--- config.mk ---
export PLATFORM = ihp-sg13g2
export DESIGN_NAME = arbiter8_rr_flat
export DESIGN_NICKNAME = d
export VERILOG_FILES = /design/src/rtl/arbiter8_rr_if.sv /design/src/rtl/arbiter8_rr.sv /design/src/flat_wrapper.sv
export SDC_FILE = /design/constraint.sdc
export NUM_CORES = 1
export LEC_CHECK = 0
export BUFFER_PORTS_ARGS = -buffer_cell sg13g2_buf_2
export CORE_MARGIN = 35
export CORE_UTILIZATION = 52
export DETAILED_ROUTE_END_ITERATION = 16
export GPL_TIMING_DRIVEN = 0
export PLACE_DENSITY = 0.76
export SLEW_MARGIN = 0
export SYNTH_ARGS = -nofsm -noshare
export SYNTH_HDL_FRONTEND = slang
export SYNTH_SLANG_ARGS = --single-unit
--- constraint.sdc ---
create_clock -name clk -period 1.9 [get_ports clk]
set_clock_uncertainty 0.1 [all_clocks]
set_input_delay 0.19 -clock clk [delete_from_list [all_inputs] [get_ports clk]]
set_output_delay 0.19 -clock clk [all_outputs]
set_load 0.02 [all_outputs]
--- src/rtl/arbiter8_rr_if.sv ---
// arbiter8_rr_if: request/grant bundle between requesting masters and the 8-way arbiter.
interface arbiter8_rr_if;
    logic [8:1] req_n;
    logic [8:1] gnt_n;
    logic [2:0] gnt_id;
    logic       gnt_valid;
    logic       timeout;
    modport master (output req_n, input gnt_n, gnt_id, gnt_valid, timeout);
    modport slave  (input req_n, output gnt_n, gnt_id, gnt_valid, timeout);
endinterface

--- src/rtl/arbiter8_rr.sv ---
// arbiter8_rr: 8-way active-low arbiter, round-robin or fixed priority, with hold limit and lockout.
module arbiter8_rr #(
    parameter int PRIORITY_MODE = 0,
    parameter int MAX_HOLD      = 16
) (
    input  logic          clk,
    input  logic          rst_n,
    arbiter8_rr_if.slave  bus
);
    localparam logic [0:0] IDLE  = 1'b0;
    localparam logic [0:0] GRANT = 1'b1;
    localparam logic [7:0] HOLD_LIM = 8'(MAX_HOLD - 1);

    logic [0:0] state;
    logic [2:0] last_id;
    logic [7:0] hold_cnt;
    logic [8:1] lock_mask;
    logic [7:0] req_act;
    logic [7:0] elig;
    logic [2:0] start;
    logic [2:0] c;
    logic [2:0] win_id;
    logic       found;

    // Search descends from start, wrapping through id 0 back to 7.
    always_comb begin
        req_act = ~bus.req_n;
        elig    = ~bus.req_n & ~lock_mask;
        start   = (PRIORITY_MODE != 0) ? 3'd7 : last_id - 3'd1;
        c       = '0;
        win_id  = '0;
        found   = 1'b0;
        for (int i = 0; i < 8; i++) begin
            c = start - 3'(i);
            if (!found && elig[c]) begin
                win_id = c;
                found  = 1'b1;
            end
        end
    end

    always_ff @(posedge clk or negedge rst_n) begin
        if (!rst_n) begin
            state         <= IDLE;
            last_id       <= '0;
            hold_cnt      <= '0;
            lock_mask     <= '0;
            bus.gnt_n     <= 8'hFF;
            bus.gnt_id    <= '0;
            bus.gnt_valid <= 1'b0;
            bus.timeout   <= 1'b0;
        end else begin
            bus.timeout <= 1'b0;
            lock_mask   <= lock_mask & ~bus.req_n;
            if (state == IDLE) begin
                if (found) begin
                    state         <= GRANT;
                    last_id       <= win_id;
                    hold_cnt      <= '0;
                    bus.gnt_n     <= ~(8'b1 << win_id);
                    bus.gnt_id    <= win_id;
                    bus.gnt_valid <= 1'b1;
                end
            end else if (!req_act[bus.gnt_id] || (MAX_HOLD != 0 && hold_cnt == HOLD_LIM)) begin
                state         <= IDLE;
                bus.gnt_n     <= 8'hFF;
                bus.gnt_id    <= '0;
                bus.gnt_valid <= 1'b0;
                if (req_act[bus.gnt_id]) begin
                    bus.timeout <= 1'b1;
                    lock_mask   <= (lock_mask & ~bus.req_n) | (8'b1 << bus.gnt_id);
                end
            end else begin
                hold_cnt <= (hold_cnt == 8'hFF) ? hold_cnt : hold_cnt + 8'd1;
            end
        end
    end
endmodule
--- src/flat_wrapper.sv ---
// flat-port wrapper written by rule: the top's interface ports become plain ports
module arbiter8_rr_flat 
#(
    parameter int PRIORITY_MODE = 0,
    parameter int MAX_HOLD      = 16
)
  (clk, rst_n, bus_req_n, bus_gnt_n, bus_gnt_id, bus_gnt_valid, bus_timeout);
  arbiter8_rr_if bus_i ();
  input  logic clk;
  input  logic rst_n;
  input wire logic [$bits(bus_i.req_n)-1:0] bus_req_n;
  output wire logic [$bits(bus_i.gnt_n)-1:0] bus_gnt_n;
  output wire logic [$bits(bus_i.gnt_id)-1:0] bus_gnt_id;
  output wire logic [$bits(bus_i.gnt_valid)-1:0] bus_gnt_valid;
  output wire logic [$bits(bus_i.timeout)-1:0] bus_timeout;
  assign bus_i.req_n = bus_req_n;
  assign bus_gnt_n = bus_i.gnt_n;
  assign bus_gnt_id = bus_i.gnt_id;
  assign bus_gnt_valid = bus_i.gnt_valid;
  assign bus_timeout = bus_i.timeout;
  arbiter8_rr #(.PRIORITY_MODE(PRIORITY_MODE), .MAX_HOLD(MAX_HOLD)) u_core (.clk(clk), .rst_n(rst_n), .bus(bus_i));
endmodule
==> results of run 1 <==
==> through the flow <==
step	instance area (µm²)	hold slack [ps]	total power, mW
after floorplan	4430	162	2.96
after global placement	4630	173	3.35
after detailed placement	4750	179	3.48
after CTS	5250	72.4	4.19
after global routing	5480	69.7	4.78
final	5480	89.0	4.56
==> synth_stat cells (all sizes together) <==
master and count:
buf 12, dfrbpq 33, a21o 13, nand2b 15, and2 13, and3 3
inv 15, nand2 21, and4 1, a22oi 13, mux4 8, nor4 3
or2 10, mux2 18, nand3 9, nor2b 4, o21ai 35, nand4 4
xnor2 3, nor3 4, nor2 29, nand3b 2, a21oi 13, a221oi 3
==> flip-flops by register name (all words and copies together) (netlist names) <==
register              flops
u_core.hold_cnt           8
u_core.bus.gnt_valid      1
u_core.bus.timeout        1
u_core.bus.gnt_n          8
u_core.last_id            3
u_core.lock_mask          8
u_core.state              1
u_core.bus.gnt_id         3
==> worst max path at each step <==
stage                                 start                   end  slack (ps)  depth (start not counted)
after floorplan           u_core.last_id[0]  u_core.bus.gnt_id[1]         160                         11
after global placement         bus_req_n[6]    u_core.hold_cnt[6]        -170                         10
after detailed placement  u_core.last_id[1]  u_core.bus.gnt_id[1]        -560                         11
after CTS                 u_core.last_id[1]   u_core.bus.gnt_n[4]         -30                         13
after global routing      u_core.last_id[1]   u_core.bus.gnt_n[3]        -190                         14
final                     u_core.last_id[1]   u_core.bus.gnt_n[3]        -100                         13
==> critical path, stage by stage (launching register included) <==
cell	delay, ps
dfrbpq_2	210
buf_8	90
buf_16	70
mux4_1	240
mux2_1	140
nand4_1	150
buf_1	110
o21ai_1	150
buf_1	110
a22oi_1	60
a21oi_1	80
a21o_2	150
buf_8	90
a21o_1	110
==> kinds of logic after synthesis <==
group / after synthesis / synth area share, %
buf+inv: 27 / 7.08
compound gates: 77 / 17.8
simple gates: 118 / 23.4
flops: 33 / 36.5
mux: 26 / 14.3
xor+xnor: 3 / 0.982
==> per-layer routing <==
layer   vias to the layer above  track usage, %  routed length (µm)
Metal1                     1222               -                   -
Metal4                        0               0                 535
Metal3                       95            7.14                3860
Metal5                        -               0                   0
Metal2                     1150            13.2                5670
==> layout by cell type, fill, tap and decap left out, types with 2 or more instances in the layout <==
cell type	Yosys	routed
buf_1	2	37
o21ai_1	35	35
dfrbpq_1	33	31
buf_2	2	30
nor2_1	26	22
inv_1	12	19
nand2_1	21	19
mux2_1	17	16
nand2b_1	15	14
buf_8	4	13
a22oi_1	13	13
and2_1	13	12
buf_4	3	12
a21o_1	11	11
a21oi_1	13	11
or2_1	10	10
nand3_1	9	9
mux4_1	8	8
nor2_2	3	7
nand4_1	4	4
nor3_1	4	4
buf_16	1	3
xnor2_1	3	3
nor2b_1	4	3
a221oi_1	3	3
and3_1	3	3
mux2_2	1	2
nor4_2	1	2
nand2_2	0	2
a21oi_2	0	2
a21o_2	2	2
nand3b_1	2	2
dfrbpq_2	0	2
==> timing repair <==
| action | 4_1_cts | 5_1_grt |
|---|---|---|
| setup endpoints to repair | 24 | 23 |
| pin swaps | 18 | 27 |
| setup buffers | 26 | 13 |
| resized for setup | 32 | 20 |
==> power breakdown <==
part           switching, mW  internal [mW]
Combinational           1.39           1.55
Clock                  0.176          0.185
Sequential            0.0872           1.17
Total                   1.65           2.90
==> cell type report <==
cell class              instances  area [µm²]  area share, %
plain buffers                  10         187           3.41
clock buffers                   9         131           2.38
inverters                      15         102           1.85
multi-input cells             224        2560           46.7
flip-flops and latches         33        1620           29.6
repair buffers                 76         840           15.3
clock inverters                 7        38.1          0.696
==> out/results.txt, run 1 <==
Synth area leaders: dfrbpq_1 (36%), o21ai_1 (7.2%), mux2_1 (7.0%)
vias post-DR: 2,467
max-fanout violation count: 0
filler instances: 398
Post-Route WL: 10,100 µm
I/O pin count: 23
Arr. time, crit path: 2000 ps
Hold EP: u_core.lock_mask[8]
Slew Viols, Final: 0
failing checks: setup timing
Setup violations, final: 14
CP startpoint kind: register
Worst Path Required: 1900 ps
dpl cells: 322
Remaining DRCs: 0
PwrDens: 832 mW/mm²
CTS tree: done
H-tree lvl count: 3
Mapped Nets: 294
I/O Buffers: 22
vias in the first global route: 2,348
vias per cell: 6.60
first-pass GRT wire length: 15,100 µm
pin count of the biggest net entering global routing: 9
syn avg cell area: 15.6 µm²
fin crit share: 105%
Crit. End Element: register
highest net fanout along the worst path: 8
die height: 162 µm
Die Wd: 162 µm
setup slack on the worst flop-to-flop path: -100 ps
worst hold stages: 3
total core area: 0.00801 mm²
FF+latch count, synth: 33
min cycle time layout: 2000 ps
Final Hold Viols: 0
sequential share of the synthesized area: 36.5%
Diodes inserted: 0
start point of the worst hold path: bus_req_n[7]
RR Endpoint: u_core.bus.gnt_n[3]
synth warn: 1
Syn Std Cell Area: 0.00443 mm²
Tot GR Track Use: 4.93%
Well Taps: 0
final setup TNS: -824 ps
CP Class: register to register
post-synth top area share: 36.5%
dpl hpwl: 7280 µm
drt first pass iters: 4
outcome: finished, violations left
later-pin clock latency in the skew report: 220 ps
Netlist cell types: 34
grt total ovfl: 0
highest clock rate: 0.500 GHz
final antenna-violating net count: 0
antenna violations before repair: 0
Worst IR Drop VDD: 0.00532 V
RSZ-0062 raised after global routing: true
share of layout cells above drive strength 1: 22.2%
clock root cell: buf_4
R2R cell count: 13
Initial Util: 55.3%
Die ar.: 0.0264 mm²
Util after Layout: 68.4%
Row Count: 23
Longest Clk Path Bufs: 2
leading area contributor after synthesis: dfrbpq_1
Leakage Power: 197 nW
synth-to-layout area growth: 23.5%
fin nets: 379
cell count after synthesis: 284
MaxCap Viol Count: 0
Wirelength per Cell: 26.9 µm
CTS Hold Bufs: 0
CTS Sinks: 33
initial detailed-routing violation count: 135
Worst-path clk slew: 40 ps
GPL Wtd Cong: 0.472
Post-Layout Cell Count: 374
Setup WS pre-CTS: -564 ps
Final WS setup: -98.1 ps
worst r2r src: u_core.last_id[1]
worst min path class: input pin to register
relative slew slack: 89.3%
TritonCTS buffer count: 9
Least-Margin Pin Slew: 269 ps
(Power assumes the default switching activity.)
==> run 2: changes to the inputs <==
--- a/config.mk
+++ b/config.mk
@@ -7,10 +7,10 @@
 export LEC_CHECK = 0
 export BUFFER_PORTS_ARGS = -buffer_cell sg13g2_buf_2
 export CORE_MARGIN = 35
-export CORE_UTILIZATION = 52
+export CORE_UTILIZATION = 38
 export DETAILED_ROUTE_END_ITERATION = 16
 export GPL_TIMING_DRIVEN = 0
-export PLACE_DENSITY = 0.76
+export SKIP_CTS_REPAIR_TIMING = 1
 export SLEW_MARGIN = 0
 export SYNTH_ARGS = -nofsm -noshare
 export SYNTH_HDL_FRONTEND = slang
==> out/results.txt, run 2 (same netlist as run 1, synthesis figures left out) <==
relative slew slack: 89.5% (+0.26 points)
share of layout cells above drive strength 1: 21.0% (-1.2 points)
fin nets: 376 (-0.79%)
Worst Path Required: 1900 ps (about the same)
Initial Util: 40.4% (-15 points)
total core area: 0.0110 mm² (+37%)
vias in the first global route: 2,234 (-4.9%)
worst min path class: input pin to register
failing checks: setup timing
Slew Viols, Final: 0 (unchanged)
Longest Clk Path Bufs: 2 (unchanged)
Final Hold Viols: 0 (unchanged)
CTS tree: done
die height: 178 µm (+9.7%)
dpl hpwl: 7230 µm (-0.71%)
outcome: finished, violations left
placed cell areas: 0.00475 mm² (unchanged)
vias per cell: 6.46 (-2.1%)
CP startpoint kind: register
I/O pin count: 23 (unchanged)
CP Class: register to register
fin crit share: 113% (+7.6 points)
highest clock rate: 0.467 GHz (-6.8%)
Row Count: 27 (+17%)
Crit path max-delay family: compound AO/OA/AOI/OAI gates
dpl cells: 322 (unchanged)
RSZ-0062 raised after global routing: true
Comb power frac: 63.9% (-0.6 points)
critical path's slowest cell: mux4_1
TritonCTS buffer count: 9 (unchanged)
Least-Margin Pin Slew: 263 ps (-6.55 ps)
highest net fanout along the worst path: 8 (unchanged)
P_int: 2.88 mW (-0.62%)
Util after Layout: 50.0% (-18 points)
max-fanout violation count: 0 (unchanged)
Leakage Power: 377 nW (+91%)
H-tree lvl count: 3 (unchanged)
Final Instance Area: 0.00549 mm² (+0.23%)
critical-path cell list: buf_8, buf_16, mux4_1, mux2_2, nand4_1, buf_1, o21ai_1, buf_1, a21oi_1, a221oi_1, a21o_2, buf_8, a21o_1
Tot GR Track Use: 4.00% (-0.93 points)
initial detailed-routing violation count: 102 (-24%)
Flop pwr share: 27.9% (+0.3 points)
Die ar.: 0.0317 mm² (+20%)
Arr. time, crit path: 2150 ps (+150 ps)
MaxCap Viol Count: 0 (unchanged)
PwrDens: 821 mW/mm² (-1.3%)
Worst-path clk slew: 40 ps (about the same)
Well Taps: 0 (unchanged)
Die Wd: 178 µm (+9.7%)
commonest non-fill, non-tap cell in the layout: buf_1
synth-to-layout area growth: 23.8%
Crit. End Element: register
CTS Sinks: 33 (unchanged)
P_sw: 1.62 mW (-1.8%)
CP Buf/Inv Count: 5 (unchanged)
Post-Route WL: 9980 µm (-0.84%)
I/O Buffers: 22 (unchanged)
most frequent cells in the layout: buf_1 (38), o21ai_1 (35), dfrbpq_1 (31)
drt first pass iters: 4 (unchanged)
clock root cell: buf_4
min cycle time layout: 2140 ps (+145 ps)
Diodes inserted: 0 (unchanged)
Remaining DRCs: 0 (unchanged)
Final WS setup: -243 ps (-145 ps)
switching share of power: 36.0% (-0.29 points)
final antenna-violating net count: 0 (unchanged)
clock network power share: 8.1% (+0.2 points)
later-pin clock latency in the skew report: 220 ps (about the same)
Worst IR Drop VDD: 0.00541 V (+1.7%)
grt total ovfl: 0 (unchanged)
slowest cell delay on critical path: 240 ps (about the same)
Post-Layout Cell Count: 371 (-0.80%)
antenna violations before repair: 0 (unchanged)
vias post-DR: 2,397 (-2.8%)
Largest regs: u_core.bus.gnt_n: 8 flops, u_core.hold_cnt: 8 flops, u_core.lock_mask: 8 flops
Wirelength per Cell: 26.9 µm (about the same)
Setup violations, final: 22 (+8)
pin count of the biggest net entering global routing: 9 (unchanged)
GPL Wtd Cong: 0.478 (+1.2%)
first-pass GRT wire length: 14,400 µm (-4.5%)
run 2: cell types whose count changed in the layout (fill, tap and decap cells not counted), sizes merged:
cell,previous run,this run
buf,95,92
run 2: per-stage QoR:
step	hold WS (ps)	power, mW	worst slack (ps)	setup TNS (ps)
after floorplan	162	2.96	156	0
after global placement	178	3.37	-176	-2900
after detailed placement	179	3.46	-558	-10120
after CTS	63.5	3.84	-588	-10970
after global routing	49.7	4.75	-318	-4500
final	78.5	4.51	-243	-2750
run 2: power groups by stage:
stage / combinational, mW / sequential [mW] / clock (mW)
finish: 2.88 / 1.26 / 0.366
global route: 3.07 / 1.27 / 0.407
CTS: 2.22 / 1.25 / 0.374
detailed placement: 2.20 / 1.26 / 0
global placement: 2.11 / 1.26 / 0
floorplan: 1.70 / 1.26 / 0
run 2: final timing paths:
path / from / end / slack, ps / depth (start not counted)
max: u_core.last_id[1] / u_core.bus.gnt_n[4] / -240 / 13
min: bus_req_n[7] / u_core.lock_mask[8] / 80 / 3
max reg2reg: u_core.last_id[1] / u_core.bus.gnt_n[4] / -240 / 13
min reg2reg: u_core.bus.gnt_n[6] / u_core.bus.gnt_n[6] / 190 / 2
max in group asynchronous: rst_n / u_core.hold_cnt[0] / 1130 / 3
min in group asynchronous: rst_n / u_core.bus.gnt_n[8] / 250 / 2
run 2: final cells by class:
| type | instances | area [µm²] |
|---|---|---|
| Fill cell | 649 | 5480 |
| Buffer | 11 | 216 |
| Timing Repair Buffer | 72 | 831 |
| Multi-Input combinational cell | 224 | 2550 |
| Clock buffer | 9 | 131 |
| Inverter | 15 | 102 |
| Clock inverter | 7 | 38.1 |
| Sequential cell | 33 | 1620 |
run 2: tightest hold or removal path: stages:
cell	delay, ps
buf_2	70
nand2b_1	70
o21ai_1	40
run 2: metal layers:
| layer | vias to the layer above | wire length (µm) | track usage, % |
|---|---|---|---|
| Metal4 | 0 | 338 | 0 |
| Metal1 | 1217 | - | - |
| Metal2 | 1111 | 5790 | 10.9 |
| Metal5 | - | 0 | 0 |
| Metal3 | 69 | 3860 | 5.70 |
==> run 3: changes to the inputs <==
--- a/config.mk
+++ b/config.mk
@@ -7,9 +7,10 @@
 export LEC_CHECK = 0
 export BUFFER_PORTS_ARGS = -buffer_cell sg13g2_buf_2
 export CORE_MARGIN = 35
-export CORE_UTILIZATION = 38
+export CORE_UTILIZATION = 55
 export DETAILED_ROUTE_END_ITERATION = 16
 export GPL_TIMING_DRIVEN = 0
+export PLACE_DENSITY = 0.78
 export SKIP_CTS_REPAIR_TIMING = 1
 export SLEW_MARGIN = 0
 export SYNTH_ARGS = -nofsm -noshare
==> out/results.txt, run 3 (same netlist as run 1, synthesis figures left out) <==
pin count of the biggest net entering global routing: 9 (unchanged)
Setup WS pre-CTS: -558 ps (-0.719 ps)
Final Hold Slack: 86.8 ps (+8.37 ps)
antenna violations before repair: 0 (unchanged)
Row Count: 23 (-15%)
RSZ-0062 raised after global routing: true
Crit. End Element: register
Post-Route WL: 9760 µm (-2.3%)
Well Taps: 0 (unchanged)
P_sw: 1.60 mW (-1.4%)
highest net fanout along the worst path: 8 (unchanged)
MaxCap Viol Count: 0 (unchanged)
Remaining DRCs: 0 (unchanged)
Diodes inserted: 0 (unchanged)
H-tree lvl count: 3 (unchanged)
I/O pin count: 23 (unchanged)
TritonCTS buffer count: 9 (unchanged)
highest clock rate: 0.494 GHz (+5.9%)
Wirelength per Cell: 26.6 µm (-1.2%)
critical-path cell list: buf_8, buf_16, mux4_1, mux2_1, nand4_1, buf_1, o21ai_1, nand2_1, a22oi_1, buf_4, buf_8, buf_1, nand3b_1, o21ai_1
worst min path class: input pin to register
I/O Buffers: 22 (unchanged)
Least-Margin Pin Slew: 250 ps (-13.1 ps)
most frequent cells in the layout: buf_1 (35), o21ai_1 (35), dfrbpq_1 (31)
Slew Viols, Final: 0 (unchanged)
initial detailed-routing violation count: 211 (+110%)
Worst Path Required: 1900 ps (about the same)
relative slew slack: 90.0% (+0.52 points)
Final WS setup: -124 ps (+119 ps)
min cycle time layout: 2020 ps (-119 ps)
Largest regs: u_core.bus.gnt_n: 8 flops, u_core.hold_cnt: 8 flops, u_core.lock_mask: 8 flops
slowest cell delay on critical path: 240 ps (about the same)
Routed Metal4 length: 519 µm (+54%)
Worst-path clk slew: 40 ps (about the same)
placed cell areas: 0.00475 mm² (unchanged)
Flop pwr share: 28.8% (+0.9 points)
fin crit share: 107% (-6.3 points)
Die Wd: 160 µm (-10%)
vias in the first global route: 2,251 (+0.76%)
share of layout cells above drive strength 1: 20.2% (-0.86 points)
dpl cells: 322 (unchanged)
vias post-DR: 2,435 (+1.6%)
max-fanout violation count: 0 (unchanged)
Util after Layout: 69.1% (+19 points)
P_int: 2.77 mW (-4.0%)
final antenna-violating net count: 0 (unchanged)
grt total ovfl: 0 (unchanged)
Post-Layout Cell Count: 367 (-1.1%)
Arr. time, crit path: 2020 ps (-130 ps)
Leakage Power: 189 nW (-50%)
filler instances: 370 (-43%)
CTS Sinks: 33 (unchanged)
vias per cell: 6.63 (+2.7%)
total core area: 0.00776 mm² (-29%)
switching share of power: 36.6% (+0.60 points)
dpl hpwl: 7080 µm (-2.0%)
Die ar.: 0.0255 mm² (-19%)
PwrDens: 815 mW/mm² (-0.75%)
critical path's slowest cell: mux4_1
later-pin clock latency in the skew report: 220 ps (about the same)
Final Hold Viols: 0 (unchanged)
Final Instance Area: 0.00536 mm² (-2.3%)
first-pass GRT wire length: 13,900 µm (-3.6%)
CP startpoint kind: register
drt first pass iters: 4 (unchanged)
Comb power frac: 62.9% (-1.0 points)
Initial Util: 57.1% (+17 points)
CTS tree: done
CP Class: register to register
failing checks: setup timing
wire length on Metal2: 5340 µm (-7.8%)
Worst IR Drop VDD: 0.00530 V (-1.9%)
synth-to-layout area growth: 20.9%
Tot GR Track Use: 4.59% (+0.59 points)
clock root cell: buf_4
GPL Wtd Cong: 0.472 (-1.2%)
Setup violations, final: 21 (-4.5%)
outcome: finished, violations left
clock network power share: 8.3% (+0.2 points)
Longest Clk Path Bufs: 2 (unchanged)
Metal3 WL post-DR: 3900 µm (+1.1%)
die height: 160 µm (-10%)
fin nets: 372 (-1.1%)
## run 3: cell count changes in the layout (fill, tap and decap cells not counted), sizes merged
cell  previous run  this run
buf             92        88
## run 3: worst max-delay path: cells and delay by family, from the launching register on
| family | cells | cell delay [ps] |
|---|---|---|
| mux | 2 | 380 |
| simple gates | 3 | 380 |
| compound gates | 3 | 270 |
| buf+inv | 6 | 560 |
| flops | 1 | 210 |
## run 3: per-layer routing
layer   GRT usage [%]  part of all wire [%]
Metal2           12.2                    55
Metal3           6.75                    40
Metal4              0                   5.3
Metal5              0                     0
## run 3: area by class of cell
cell class | count | area (µm²) | share of cell area [%]
multi-input cells | 224 | 2540 | 47.3
flip-flops and latches | 33 | 1620 | 30.2
repair buffers | 68 | 713 | 13.3
plain buffers | 11 | 223 | 4.16
clock buffers | 9 | 131 | 2.44
inverters | 15 | 102 | 1.89
clock inverters | 7 | 38.1 | 0.710
## run 3: power groups by stage
stage	registers [mW]	clock network, mW	logic [mW]
after floorplan	1.26	0	1.70
after global placement	1.26	0	2.09
after detailed placement	1.26	0	2.21
after CTS	1.25	0.366	2.22
after global routing	1.27	0.397	2.91
final	1.26	0.363	2.75
## run 3: worst paths after layout
| check | start | end | slack [ps] | cells after the start |
|---|---|---|---|---|
| max | u_core.last_id[1] | u_core.bus.gnt_n[1] | -120 | 14 |
| min | bus_req_n[3] | u_core.lock_mask[4] | 90 | 3 |
| max reg2reg | u_core.last_id[1] | u_core.bus.gnt_n[1] | -120 | 14 |
| min reg2reg | u_core.bus.gnt_n[2] | u_core.bus.gnt_n[2] | 200 | 2 |
| max in group asynchronous | rst_n | u_core.last_id[1] | 1140 | 3 |
| min in group asynchronous | rst_n | u_core.lock_mask[4] | 240 | 2 |
## run 3: metrics by stage
step,TNS [ps],power (mW)
CTS,-10670,3.84
floorplan,0,2.96
global route,-3210,4.58
global placement,-2520,3.35
detailed placement,-10350,3.47
finish,-1240,4.37
